<file path="src/rtl/fifo_rd_pkg.sv">
// Shared types and the read-issue rule for the FIFO read-side packer.
package fifo_rd_pkg;

    typedef enum logic [1:0] {RUN, DRAIN, EMIT} state_e;

    typedef struct packed {
        logic lo_vld;
        logic rd_pend;
    } hold_t;

    // A read may only be issued if its returning word is guaranteed a slot:
    // either the lo holder, or the output register if the word completes a pair.
    function automatic logic can_issue(input logic lo_vld, input logic rd_pend,
                                       input logic m_valid, input logic m_ready);
        hold_t h;
        h = '{lo_vld: lo_vld, rd_pend: rd_pend};
        case (h)
            2'b00:   return 1'b1;
            2'b01:   return !m_valid;
            2'b10:   return !m_valid || m_ready;
            default: return 1'b1;
        endcase
    endfunction

endpackage

</file>
<file path="src/rtl/fifo_rd_packer.sv">
// Drains a synchronous FIFO and packs word pairs into double-width beats on a
// valid/ready stream; a flush pushes out a trailing odd word as a padded half beat.
module fifo_rd_packer
    import fifo_rd_pkg::*;
#(
    parameter int                    FIFO_WIDTH = 16,
    parameter logic [FIFO_WIDTH-1:0] PAD_VALUE  = '0,
    parameter int                    CNT_WIDTH  = 16
) (
    input  logic                    clk,
    input  logic                    rst_n,
    input  logic [FIFO_WIDTH-1:0]   fifo_data_out,
    input  logic                    fifo_empty,
    input  logic                    fifo_underflow,
    output logic                    fifo_rd_en,
    input  logic                    flush,
    output logic [2*FIFO_WIDTH-1:0] m_data,
    output logic                    m_valid,
    input  logic                    m_ready,
    output logic                    m_half,
    output logic                    flush_done,
    output logic                    err_underflow,
    output logic [CNT_WIDTH-1:0]    beat_cnt
);

    state_e                state, state_nxt;
    logic [FIFO_WIDTH-1:0] lo_reg;
    logic                  lo_vld;
    logic                  rd_pend;
    logic                  out_free;
    logic                  emit_load;
    logic                  pair_load;

    assign out_free   = !m_valid || m_ready;
    assign pair_load  = rd_pend && lo_vld;
    assign fifo_rd_en = rst_n && (state == RUN) && !fifo_empty
                        && can_issue(lo_vld, rd_pend, m_valid, m_ready);

    always_ff @(posedge clk or negedge rst_n) begin
        if (!rst_n) state <= RUN;
        else        state <= state_nxt;
    end

    // DRAIN waits for the last in-flight word to land before deciding on a half beat.
    always_comb begin
        state_nxt  = state;
        flush_done = 1'b0;
        emit_load  = 1'b0;
        case (state)
            RUN:   if (flush) state_nxt = DRAIN;
            DRAIN: if (!rd_pend) begin
                if (lo_vld) begin
                    state_nxt = EMIT;
                end else begin
                    flush_done = 1'b1;
                    state_nxt  = RUN;
                end
            end
            EMIT:  if (out_free) begin
                emit_load  = 1'b1;
                flush_done = 1'b1;
                state_nxt  = RUN;
            end
            default: state_nxt = RUN;
        endcase
    end

    always_ff @(posedge clk or negedge rst_n) begin
        if (!rst_n) begin
            rd_pend <= 1'b0;
            lo_reg  <= '0;
            lo_vld  <= 1'b0;
        end else begin
            rd_pend <= fifo_rd_en && !fifo_empty;
            if (rd_pend && !lo_vld) begin
                lo_reg <= fifo_data_out;
                lo_vld <= 1'b1;
            end else if (pair_load || emit_load) begin
                lo_vld <= 1'b0;
            end
        end
    end

    // Issue rule guarantees a pair never lands on an unaccepted beat.
    always_ff @(posedge clk or negedge rst_n) begin
        if (!rst_n) begin
            m_data  <= '0;
            m_valid <= 1'b0;
            m_half  <= 1'b0;
        end else if (pair_load) begin
            m_data  <= {fifo_data_out, lo_reg};
            m_valid <= 1'b1;
            m_half  <= 1'b0;
        end else if (emit_load) begin
            m_data  <= {PAD_VALUE, lo_reg};
            m_valid <= 1'b1;
            m_half  <= 1'b1;
        end else if (m_ready) begin
            m_valid <= 1'b0;
        end
    end

    always_ff @(posedge clk or negedge rst_n) begin
        if (!rst_n) begin
            beat_cnt      <= '0;
            err_underflow <= 1'b0;
        end else begin
            if (m_valid && m_ready) beat_cnt <= beat_cnt + 1'b1;
            if (fifo_underflow)     err_underflow <= 1'b1;
        end
    end

endmodule

</file>
<file path="config.mk">
export PLATFORM = asap7
export DESIGN_NAME = fifo_rd_packer
export DESIGN_NICKNAME = d
export VERILOG_FILES = /design/src/rtl/fifo_rd_pkg.sv /design/src/rtl/fifo_rd_packer.sv
export SDC_FILE = /design/constraint.sdc
export NUM_CORES = 1
export LEC_CHECK = 0
export BUFFER_PORTS_ARGS = -buffer_cell BUFx2_ASAP7_75t_R
export CAP_MARGIN = 20
export CORE_MARGIN = 1
export CORE_UTILIZATION = 50
export CORNER = BC
export CTS_CLUSTER_SIZE = 25
export DETAILED_ROUTE_END_ITERATION = 7
export PLACE_DENSITY = 0.75
export SYNTH_ARGS = -nofsm -noshare
export SYNTH_HDL_FRONTEND = slang
export SYNTH_SLANG_ARGS = --single-unit
</file>
<file path="constraint.sdc">
# times in ps, capacitances in fF
create_clock -name clk -period 510 [get_ports clk]
set_input_delay 51 -clock clk [delete_from_list [all_inputs] [get_ports clk]]
set_output_delay 51 -clock clk [all_outputs]
set_load 2 [all_outputs]
</file>
### Word-level counts from Yosys, hierarchy flattened

Index checks and enable logic that the tools add are counted.

| word-level totals | value |
|---|---|
| bits in registers | 71 |
| latch bits | 0 |
| bits in writable memories | 0 |
| bits in read-only memories | 0 |
| output and inout port bits | 53 |
| memories kept | 0 |

| cells by class | value |
|---|---|
| add/sub/neg operators | 1 |
| multipliers | 0 |
| div/mod/pow operators | 0 |
| magnitude comparators | 0 |
| equal/unequal tests | 7 |
| shift-type cells | 0 |
| mux-type cells | 20 |
| bitwise gates (word level) | 0 |
| reduce and logical (&&, ||, !) cells | 17 |

Operator list:

| kind | number |
|---|---|
| $mux 32 | 2 |
| $add 16x1->16 const B | 1 |
| $mux 1 | 11 |
| $mux 2 | 4 |
| $logic_and 1x1->1 | 7 |
| $ne 2x2->1 const B | 3 |
| $pmux 2 s3 | 1 |
| $eq 2x1->1 const B | 2 |
| $eq 2x2->1 const B | 2 |
| $pmux 1 s2 | 2 |
| $reduce_bool 2->1 | 2 |
| $logic_not 1->1 | 3 |
| $reduce_and 3->1 | 1 |
| $reduce_bool 3->1 | 1 |
| $logic_not 2->1 | 1 |
| $logic_or 1x1->1 | 2 |

### Logic depth before layout (Yosys ltp)

Gate-level depths: netlist (run 1).

| depth | value |
|---|---|
| word-level depth | 7 |
| mapped depth | 5 |

### Least setup slack after synthesis (run 1)

OpenSTA, ideal clock, no wires.

| path | value |
|---|---|
| path kind | flip-flop to output port |
| from | reg rd_pend |
| to | out fifo_rd_en |
| arrival | 145.7 ps |
| slack | 313.3 ps |
| cell stages (with the launch flop) | 6 |
| path buffers | 1 |
| cells stage by stage | DFFASRHQNx1 -> INVx1 -> BUFx2 -> NAND2x1 -> AO21x1 -> AND5x1 |

| on the way | value |
|---|---|
| word-level cells in the longest chain between the ends | 3 |
| elaborated cells between the ends (all ways) | 4 |
| those cells by class | eq/ne (2); mux (1); reduce/logical (1) |

RTL lines:

| item | line | RTL |
|---|---|---|
| from (decl) | fifo_rd_packer.sv:29 | `logic rd_pend;` |
| from (signal assigned) | fifo_rd_packer.sv:74 | `rd_pend <= fifo_rd_en && !fifo_empty;` |
| $eq 2x2->1 or $eq 2x1->1 (tied branches) | fifo_rd_pkg.sv:17 | `case (h)` |
| $pmux 1 s2 (*) | fifo_rd_pkg.sv:17 |  |
| $logic_and 1x1->1 (*) | fifo_rd_packer.sv:37 | `&& can_issue(lo_vld, rd_pend, m_valid, m_ready);` |
| to (decl) | fifo_rd_packer.sv:15 | `output logic fifo_rd_en,` |

Mark *: on every way between the ends. The rest lies on a longest branch, timed or not.

### Worst setup path in the final report (run 1)

Same ends and word-level chain as after synthesis.

==> results.md, run 1 <==
- Run status: completed
- Rows: 34
- Proportion of layout cells with a drive suffix above 1: 0.309
- Leading cell types by total area after synthesis: DFFASRHQNx1, INVx1, AND2x2, AO32x1, AOI21x1
- Clock Latency Late Sink: 45 ps
- Setup TNS: 0 ps
- Maximum number of pins on one net before global-route repair: 73
- Synth-to-Final Area Change: 24.4%
- Die area: 132 sq um
- Total length of routed M4 wires: 79 um
- Setup repair after global routing missed its margin: false
- Leak Pwr: 24.6 nW
- Synthesis-stage register bit count: 71
- 1st-iter DRT viols: 89
- Worst-case register-to-register setup slack: 285 ps
- Synth Cell Area: 45.2 sq um
- Post-synth top area cell: DFFASRHQNx1
- Filler Cell Count: 488
- Total area of multi-input combinational cells: 14.7 sq um
- Layout Cell Area excl Fill: 56.2 sq um
- Design Power: 0.893 mW
- Count of hold buffers inserted by post-cts repair: 0
- Via count of the first global-routing pass: 2883
- Synth cell types: 28
- Wire length on M2: 295 um
- Weighted congestion at the end of routability-driven global placement: 0.547
- Fin crit period: 302 ps
- Initial Util: 0.521
- Critical Path Sink Type: output pin
- Total DRC errors in the routed layout: 0
- Master cell of the clock root buffer: BUFx2
- Count of buffers inserted at the top-level ports: 74
- # setup viols final: 0
- Category of the most critical setup path: reg -> out
- Total detailed-routing wirelength: 809 um
- Class of the worst hold path: in -> reg
- First-pass detailed-route iteration total: 4
- Largest clock skew in the final design: 3.73 ps
- Gate count after technology mapping: 281
- Number of max-cap violations: 0
- Leading post-synthesis cells by instance count: DFFASRHQNx1, INVx1, AND2x2, AO21x1, NOR2x1
- Sequential-to-total area share from yosys stat: 0.595
- Fin crit share: 0.592
- Average via count per standard cell: 6.03
- Max reg flops: 32
- Share of synthesized flip-flops with an asynchronous set or reset: 1.00
- Total clock buffers created by CTS: 9
- Number of hold violations in the final report: 0
- Area used by sequential logic in the layout: 26.9 sq um
- M3 wire len: 393 um
- Count of buffers added by post-CTS timing repair for setup: 0
- Number of inserted diodes: 0
- Resize count post-CTS: 0
- Number of clock sinks: 71
- Proportion of netlist area held by the largest area contributor: 0.595
- Largest fanout of any net on the critical path: 20
- H-tree depth reported by CTS: 3
- Final #Nets: 447
- Global-route usage over all layers: 0.0766
- Yosys warning total: 1
- Worst ir drop on vdd: 3.54 mV
- Avg WL per Cell: 1.62 um
- Required arrival time at the worst endpoint: 459 ps
- Avg Inst Size Synth: 0.161 sq um
- Final worst hold slack: 16.2 ps
- Area after DPL: 54.7 sq um
- Detailed-route via count: 3005
- Remaining global-route overflow: 0
- Startpoint type of the worst setup path: register
- Headroom to the max-slew limit: 0.350
- Most frequently used cell type in the post-synthesis netlist: DFFASRHQNx1
- Slew of the pin with the lowest slew margin: 208 ps
- Height of the die: 11.5 um
- Clock slew at reported path FFs: 26 ps
- Top FF cell, synth: DFFASRHQNx1
- Longest Clk Path Bufs: 2
- Power density normalized to cell area: 15900 nW/um^2
- Final slew viol count: 0
- CTS tree: done
- Width of the die: 11.5 um
- HPWL Detailed: 575 um
- Top achievable clock speed: 3310 MHz
- Core area: 86.8 sq um
- I/O pin count: 75
- Remaining antenna violation count: 0
- Global-route wire length before repair: 1.33 mm
- CP Data Arrival Time: 251 ps
==> layer usage <==
| metal | vias to the layer above | track usage | share of wire |
|---|---|---|---|
| M2 | 1642 | 0.172 | 0.36 |
| M3 | 198 | 0.147 | 0.49 |
| M6 | 0 | 0 | 0 |
| M5 | 0 | 0.0346 | 0.051 |
| M7 | - | 0 | 0 |
| M4 | 58 | 0.0263 | 0.098 |
| M1 | 1107 | - | - |
==> path summary, 6_finish.rpt <==
| check | to | depth (start not counted) | start |
|---|---|---|---|
| worst max-delay path | fifo_rd_en | 5 | rd_pend$_DFF_PN0_ |
| worst min-delay path | lo_reg[15]$_DFFE_PN0P_ | 2 | fifo_data_out[15] |
| worst max register to register | lo_reg[2]$_DFFE_PN0P_ | 4 | rd_pend$_DFF_PN0_ |
| worst min register to register | m_data[14]$_DFFE_PN0P_ | 1 | lo_reg[14]$_DFFE_PN0P_ |
| max in group asynchronous | beat_cnt[13]$_DFFE_PN0P_ | 2 | rst_n |
| min in group asynchronous | state[0]$_DFFE_PN0P_ | 2 | rst_n |
==> layout make-up <==
type | count | area share
clock buffers | 14 | 0.0246
clock inverters | 2 | 0.00259
inverters | 58 | 0.0451
multi-input cells | 139 | 0.261
flip-flops and latches | 71 | 0.479
well taps | 68 | 0.0353
tie cells | 71 | 0.0552
repair buffers | 75 | 0.0975
==> placed cells by master, fill, tap and decap left out, types with 7 or more instances in the layout <==
cell type,instances
AND2x2,23
AO21x1,19
AO32x1,16
AOI21x1,16
BUFx2,85
DFFASRHQNx1,71
INVx1,58
NOR2x1,17
OR3x1,7
TIEHIx1,71
XNOR2x2,7
==> per-stage QoR <==
step                setup slack (ps)  std cells   util
finish                           208        498  0.648
global placement                 262        482  0.630
floorplan                        313        351      -
CTS                              208        498  0.648
detailed placement               261        482  0.630
global route                     200        498  0.648
==> cells by family after synthesis <==
logic type             Yosys count  share of synthesized area
flip-flops                      71                      0.595
buffers and inverters           70                     0.0790
AND/OR/NAND/NOR                 69                      0.140
AO/OA/AOI/OAI                   58                      0.140
XOR/XNOR                        12                     0.0442
other                            1                   0.000968
==> report_power, final <==
part           internal (mW)  total (mW)  switching, mW
combinational          0.183       0.372          0.189
sequential             0.323       0.389         0.0660
clock                 0.0611       0.132         0.0711
==> worst max-delay path: stages, from the launching register on <==
cell	delay, ps
DFFASRHQNx1	55
INVx1	49
NAND2x1	34
AO21x1	17
AND5x1	32
BUFx2	18
Note: power is estimated with default switching activity, not from simulation.
==> run 2, diff against run 1 <==
==> constraint.sdc (replaced) <==
# times in ps, capacitances in fF
create_clock -name clk -period 305 [get_ports clk]
set_input_delay 30.5 -clock clk [delete_from_list [all_inputs] [get_ports clk]]
set_output_delay 30.5 -clock clk [all_outputs]
set_load 2 [all_outputs]
==> run 2 against run 1 <==
Critical path depth did not move. Clock-buffer cell count decreased by 3. Cell count increased by 4.4%. Via count grew 2.4%. Non-clock buffer count up 22. Largest cell class unchanged.
==> results.md, run 2 (synthesis gave the netlist of run 1 again) <==
- Max reg flops: 32 (unchanged)
- Remaining global-route overflow: 0 (unchanged)
- First-pass detailed-route iteration total: 4 (unchanged)
- Clock Latency Late Sink: 48 ps (+3 ps)
- Worst ir drop on vdd: 5.45 mV (+54%)
- Commonest cells after routing, fill and taps aside: BUFx2, DFFASRHQNx1, TIEHIx1
- Number of hold violations in the final report: 0 (unchanged)
- Largest clock skew in the final design: 5.27 ps (+1.54 ps)
- Commonest non-fill, non-tap cell in the layout: BUFx2
- Critical Path Start: rd_pend$_DFF_PN0_
- Global-route wire length before repair: 1.35 mm (+0.82%)
- Leak Pwr: 25.7 nW (+4.3%)
- Count of buffers added by post-CTS timing repair for setup: 0 (unchanged)
- Share of power burned in combinational logic: 0.418 (+0.002)
- Startpoint of the tightest hold check path: fifo_data_out[8]
- Fin crit period: 250 ps
- H-tree depth reported by CTS: 3 (unchanged)
- Internal: 0.941 mW (+66%)
- Synth-to-Final Area Change: 28.0%
- Part of the total power dissipated in the clock network: 0.150 (+0.002)
- Final worst hold slack: 4.48 ps (-11.7 ps)
- Post-layout instance count excluding filler cells: 520 (+4.4%)
- Clock slew at reported path FFs: 30 ps (+4 ps)
- Via count of the first global-routing pass: 2885 (+0.069%)
- M3 wire len: 389 um (-1.0%)
- Number of inserted diodes: 0 (unchanged)
- 1st-iter DRT viols: 97 (+9.0%)
- Total clock buffers created by CTS: 9 (unchanged)
- Total detailed-routing wirelength: 823 um (+1.7%)
- Setup slack after layout: 55.5 ps (-153 ps)
- CP Data Arrival Time: 219 ps (-32 ps)
- Total length of routed M4 wires: 84 um (+6.3%)
- Worst R2R Start: rd_pend$_DFF_PN0_
- Sequential Power Share: 0.432 (-0.004)
- Total DRC errors in the routed layout: 0 (unchanged)
- Weighted congestion at the end of routability-driven global placement: 0.553 (+0.95%)
- Highest routed layer: M5
- Largest fanout of any net on the critical path: 8 (-60%)
- Master cell of the clock root buffer: BUFx2
- Initial Util: 0.521 (unchanged)
- Width of the die: 11.5 um (unchanged)
- Longest Clk Path Bufs: 2 (unchanged)
- Category of the most critical setup path: reg -> out
- Core area: 86.8 sq um (unchanged)
- Count of buffers inserted at the top-level ports: 74 (unchanged)
- Top achievable clock speed: 4010 MHz
- Dpl ws: 97.4 ps (-163 ps)
- HPWL Detailed: 591 um (+2.8%)
- Fraction of the core area covered by cells at the end of the flow: 0.667 (+0.0188)
- Power density normalized to cell area: 26000 nW/um^2 (+64%)
- Headroom to the max-slew limit: 0.473 (+0.123)
- Number of max-cap violations: 0 (unchanged)
- Setup TNS: 0 ps (unchanged)
- # setup viols final: 0 (unchanged)
- Average via count per standard cell: 5.92 (-1.9%)
- Maximum number of pins on one net before global-route repair: 72 (-1.4%)
- Wire length on M2: 300 um (+1.7%)
- Run status: completed
- Switching part of the total power: 0.374 (+0.00906)
- Number of clock sinks: 71 (unchanged)
- Proportion of layout cells with a drive suffix above 1: 0.343 (+0.0336)
- Detailed-route via count: 3078 (+2.4%)
- CTS tree: done
- Height of the die: 11.5 um (unchanged)
- Fin crit share: 0.818
- I/O pin count: 75 (unchanged)
- Total net switching power: 0.563 mW (+73%)
- Critical Path Sink Type: output pin
- Avg WL per Cell: 1.58 um (-2.6%)
- Required arrival time at the worst endpoint: 275 ps (-184 ps)
- Global-route usage over all layers: 0.0776 (+0.000977)
- Rows: 34 (unchanged)
- Remaining antenna violation count: 0 (unchanged)
- Final #Nets: 469 (+4.9%)
- DP Cell Count: 484 (+0.41%)
- Die area: 132 sq um (unchanged)
- Final slew viol count: 0 (unchanged)
- Startpoint type of the worst setup path: register
- Slew of the pin with the lowest slew margin: 169 ps (-39.3 ps)
- Setup repair after global routing missed its margin: false
- Class of the worst hold path: in -> reg
[run 2: worst paths after layout]
kind                                           to  slack (ps)  depth (start not counted)
max                                    fifo_rd_en          55                          5
min                         lo_reg[8]$_DFFE_PN0P_           4                          3
max reg2reg                lo_reg[11]$_DFFE_PN0P_          92                          5
min reg2reg                 m_data[5]$_DFFE_PN0P_          38                          1
max in group asynchronous  lo_reg[10]$_DFFE_PN0P_         236                          3
min in group asynchronous    state[0]$_DFFE_PN0P_          25                          3
[run 2: metal layers]
| layer | vias up | track usage |
|---|---|---|
| M1 | 1151 | - |
| M2 | 1663 | 0.178 |
| M3 | 208 | 0.144 |
| M4 | 56 | 0.0293 |
| M5 | 0 | 0.0340 |
| M6 | 0 | 0 |
| M7 | - | 0 |
[run 2: area by class of cell]
type                            instances  area, sq um
Clock buffer                           11         1.06
Tap cell                               68         1.98
Clock inverter                          5        0.467
Timing Repair Buffer                   97         7.12
Multi-Input combinational cell        139         14.7
Tie cell                               71         3.11
Sequential cell                        71         26.9
Inverter                               58         2.54
Fill cell                             479         28.9
[run 2: repair_timing]
item / in CTS / in global routing
hold buffers: 19 / 1
endpoints found under the hold margin: 35 / 1
resized for setup: 0 / 0
[run 2: power by group through the flow]
stage	sequential [mW]	clock, mW	combinational (mW)
floorplan	0.640	0	0.482
global placement	0.659	0	0.618
detailed placement	0.660	0	0.626
CTS	0.650	0.226	0.634
global route	0.660	0.236	0.662
finish	0.649	0.226	0.629
[run 2: stage by stage]
stage | power (mW) | area, sq um
2_1_floorplan | 1.12 | 48.3
3_3_place_gp | 1.28 | 54.9
3_5_place_dp | 1.29 | 54.9
4_1_cts | 1.51 | 57.8
5_1_grt | 1.56 | 57.9
6_report | 1.50 | 57.9
[run 2: worst max-delay path, cell delays in order (launching register included)]
cell and delay [ps]:
DFFASRHQNx1 55, INVx1 26, NAND2x1 23, AO21x1 16, AND5x1 33, BUFx2 18
==> run 3, diff against run 2 <==
--- a/config.mk
+++ b/config.mk
@@ -5,6 +5,7 @@
 export SDC_FILE = /design/constraint.sdc
 export NUM_CORES = 1
 export LEC_CHECK = 0
+export ABC_AREA = 1
 export BUFFER_PORTS_ARGS = -buffer_cell BUFx2_ASAP7_75t_R
 export CAP_MARGIN = 20
 export CORE_MARGIN = 1
@@ -12,7 +13,7 @@
 export CORNER = BC
 export CTS_CLUSTER_SIZE = 25
 export DETAILED_ROUTE_END_ITERATION = 7
-export PLACE_DENSITY = 0.75
+export PLACE_DENSITY = 0.74
 export SYNTH_ARGS = -nofsm -noshare
 export SYNTH_HDL_FRONTEND = slang
 export SYNTH_SLANG_ARGS = --single-unit
==> constraint.sdc (replaced) <==
# times in ps, capacitances in fF
create_clock -name clk -period 260 [get_ports clk]
set_input_delay 26 -clock clk [delete_from_list [all_inputs] [get_ports clk]]
set_output_delay 26 -clock clk [all_outputs]
set_load 2 [all_outputs]
==> run 3 against run 2 <==
Register-to-register slack worse by 32 ps. First-iteration DRC count is 12% lower. Design area is 11% higher. Area after synthesis rose by 10%. Hold slack got worse by 1.6 ps. Sequential share of layout area shrank 4.7 points. Clock skew fell by 1.0 ps. Combinational power grew 20%. Largest power group unchanged. Critical endpoint is now m_data[12]$_DFFE_PN0P_. Sequential cell count did not move.
==> results.md, run 3 <==
- Setup TNS: 0 ps (unchanged)
- Leading post-synthesis cells by instance count: INVx1, DFFASRHQNx1, NOR2x1, NAND2x1, AO21x1
- Width of the die: 12.0 um (+4.1%)
- Number of max-cap violations: 0 (unchanged)
- Master cell of the clock root buffer: BUFx2
- H-tree depth reported by CTS: 3 (unchanged)
- Final #Nets: 544 (+16%)
- Category of the most critical setup path: reg -> reg
- Fin crit share: 0.769
- Most frequently used cell type in the post-synthesis netlist: INVx1
- Largest fanout of any net on the critical path: 31 (+23)
- Global-route usage over all layers: 0.0774 (-0.000175)
- Commonest non-fill, non-tap cell in the layout: BUFx2
- Power density normalized to cell area: 27200 nW/um^2 (+4.7%)
- Critical Path Sink Type: register
- Die area: 143 sq um (+8.3%)
- Rows: 36 (+5.9%)
- M3 wire len: 435 um (+12%)
- Run status: completed
- Design Power: 1.75 mW (+16%)
- Clock Latency Late Sink: 47 ps (-2 ps)
- Total length of routed M4 wires: 76 um (-9.5%)
- Worst-case register-to-register setup slack: 60 ps (-32 ps)
- Number of clock sinks: 71 (unchanged)
- Top FF cell, synth: DFFASRHQNx1
- Count of hold buffers inserted by post-cts repair: 32 (+13)
- Leak Pwr: 28.0 nW (+9.1%)
- Share of synthesized flip-flops with an asynchronous set or reset: 1.00 (unchanged)
- Proportion of layout cells with a drive suffix above 1: 0.351 (+0.00812)
- HPWL Detailed: 636 um (+7.6%)
- Wire length on M2: 342 um (+14%)
- Post-synth top area cell: DFFASRHQNx1
- Maximum number of pins on one net before global-route repair: 72 (unchanged)
- Average via count per standard cell: 5.68 (-4.0%)
- Global-route wire length before repair: 1.48 mm (+9.9%)
- Gate count after technology mapping: 327 (+16%)
- Longest Clk Path Bufs: 2 (unchanged)
- Setup repair after global routing missed its margin: false
- Headroom to the max-slew limit: 0.622 (+0.149)
- Detailed-route via count: 3403 (+11%)
- Avg Inst Size Synth: 0.152 sq um (-5.4%)
- Number of inserted diodes: 0 (unchanged)
- Final slew viol count: 0 (unchanged)
- I/O pin count: 75 (unchanged)
- Top achievable clock speed: 5000 MHz
- Startpoint type of the worst setup path: register
- Proportion of netlist area held by the largest area contributor: 0.541 (-0.0545)
- CP Data Arrival Time: 234 ps (+15 ps)
- Core area: 96.6 sq um (+11%)
- Synth-to-Final Area Change: 29.2%
- Worst ir drop on vdd: 9.30 mV (+71%)
- # setup viols final: 0 (unchanged)
- Total clock buffers created by CTS: 9 (unchanged)
- Largest clock skew in the final design: 4.27 ps (-1.00 ps)
- Commonest cells after routing, fill and taps aside: BUFx2, INVx1, DFFASRHQNx1, TIEHIx1, NOR2x1
- Resize count post-CTS: 0 (unchanged)
- Number of hold violations in the final report: 0 (unchanged)
- Class of the worst hold path: in -> reg
- Height of the die: 12.0 um (+4.1%)
- Remaining global-route overflow: 0 (unchanged)
- Total detailed-routing wirelength: 889 um (+8.0%)
- Leading cell types by total area after synthesis: DFFASRHQNx1, NOR2x1, INVx1, NAND2x1, OAI22x1
- Fin crit period: 200 ps
- Max reg flops: 32 (unchanged)
- Yosys warning total: 1 (unchanged)
- First-pass detailed-route iteration total: 4 (unchanged)
- Sequential-to-total area share from yosys stat: 0.541 (-0.0545)
- Required arrival time at the worst endpoint: 294 ps (+19 ps)
- Remaining antenna violation count: 0 (unchanged)
- Count of buffers inserted at the top-level ports: 74 (unchanged)
- Fraction of the core area covered by cells at the end of the flow: 0.666 (-0.00113)
- Filler Cell Count: 502 (+4.8%)
- 1st-iter DRT viols: 85 (-12%)
- CTS tree: done
- Avg WL per Cell: 1.48 um (-6.2%)
- Weighted congestion at the end of routability-driven global placement: 0.569 (+3.0%)
- Clock slew at reported path FFs: 29 ps (about the same)
- Slew of the pin with the lowest slew margin: 121 ps (-47.8 ps)
- Via count of the first global-routing pass: 3209 (+11%)
- Total DRC errors in the routed layout: 0 (unchanged)
- Synthesis-stage register bit count: 71 (unchanged)
- Count of buffers added by post-CTS timing repair for setup: 0 (unchanged)
- Synth cell types: 27 (-3.6%)
- Synth Cell Area: 49.7 sq um (+10%)
- Final worst hold slack: 2.84 ps (-1.64 ps)
- Initial Util: 0.515 (-0.00591)
## run 3: cell count changes after synthesis, moves of 15 or more
cell / before / now
NAND2x1: 5 / 30
NOR2x1: 17 / 39
OA21x2: 1 / 18
OAI22x1: 0 / 16
AND2x2: 23 / 1
AOI21x1: 16 / 1
## run 3: critical path, stage by stage (launching register included)
cell         delay (ps)
DFFASRHQNx1          62
NOR2x2               15
INVx2                 9
NAND2x2              12
NAND2x2               8
BUFx3                35
NAND2x1              19
OA21x2               18
## run 3: metal layers
metal	up-vias	share of wire	global-route usage
M1	1315	-	-
M4	49	0.085	0.0268
M6	0	0	0
M5	0	0.038	0.0291
M7	-	0	0
M3	190	0.49	0.149
M2	1849	0.38	0.177
## run 3: final cells by class
type | count | area (sq um) | area share
multi-input combinational | 167 | 18.2 | 0.284
tap | 72 | 2.10 | 0.0327
tie | 71 | 3.11 | 0.0483
sequential | 71 | 26.9 | 0.419
timing repair buffer | 124 | 9.17 | 0.143
inverter | 78 | 3.50 | 0.0544
clock buffer | 10 | 0.729 | 0.0113
clock inverter | 6 | 0.539 | 0.00839
## run 3: cells by family (layout without fill, tap and decap cells)
family / count (synthesis) / count (layout) / synth area share
simple gates: 96 / 96 / 0.195
xor+xnor: 12 / 12 / 0.0387
flops: 71 / 71 / 0.541
other cells: 1 / 71 / 0.000879
buf+inv: 88 / 218 / 0.0914
compound gates: 59 / 59 / 0.132
## run 3: where the power goes
group | internal, mW | total (mW) | switching (mW)
Clock | 0.0680 | 0.227 | 0.159
Combinational | 0.360 | 0.757 | 0.396
Sequential | 0.626 | 0.766 | 0.140
## run 3: final timing paths
path | start | to | cells past startpoint
setup / recovery | m_valid$_DFFE_PN0P_ | m_data[12]$_DFFE_PN0P_ | 7
hold / removal | fifo_data_out[0] | lo_reg[0]$_DFFE_PN0P_ | 3
setup reg to reg | m_valid$_DFFE_PN0P_ | m_data[12]$_DFFE_PN0P_ | 7
hold reg to reg | m_data[17]$_DFFE_PN0P_ | m_data[17]$_DFFE_PN0P_ | 1
max in group asynchronous | rst_n | m_data[19]$_DFFE_PN0P_ | 3
min in group asynchronous | rst_n | beat_cnt[1]$_DFFE_PN0P_ | 3
## run 3: metrics by stage
stage	area, sq um	setup WS (ps)	instances
finish	64.3	60.1	599
global route	64.3	53.0	599
CTS	63.4	58.9	586
detailed placement	59.7	68.8	538
global placement	59.7	72.4	538
floorplan	52.8	94.9	397
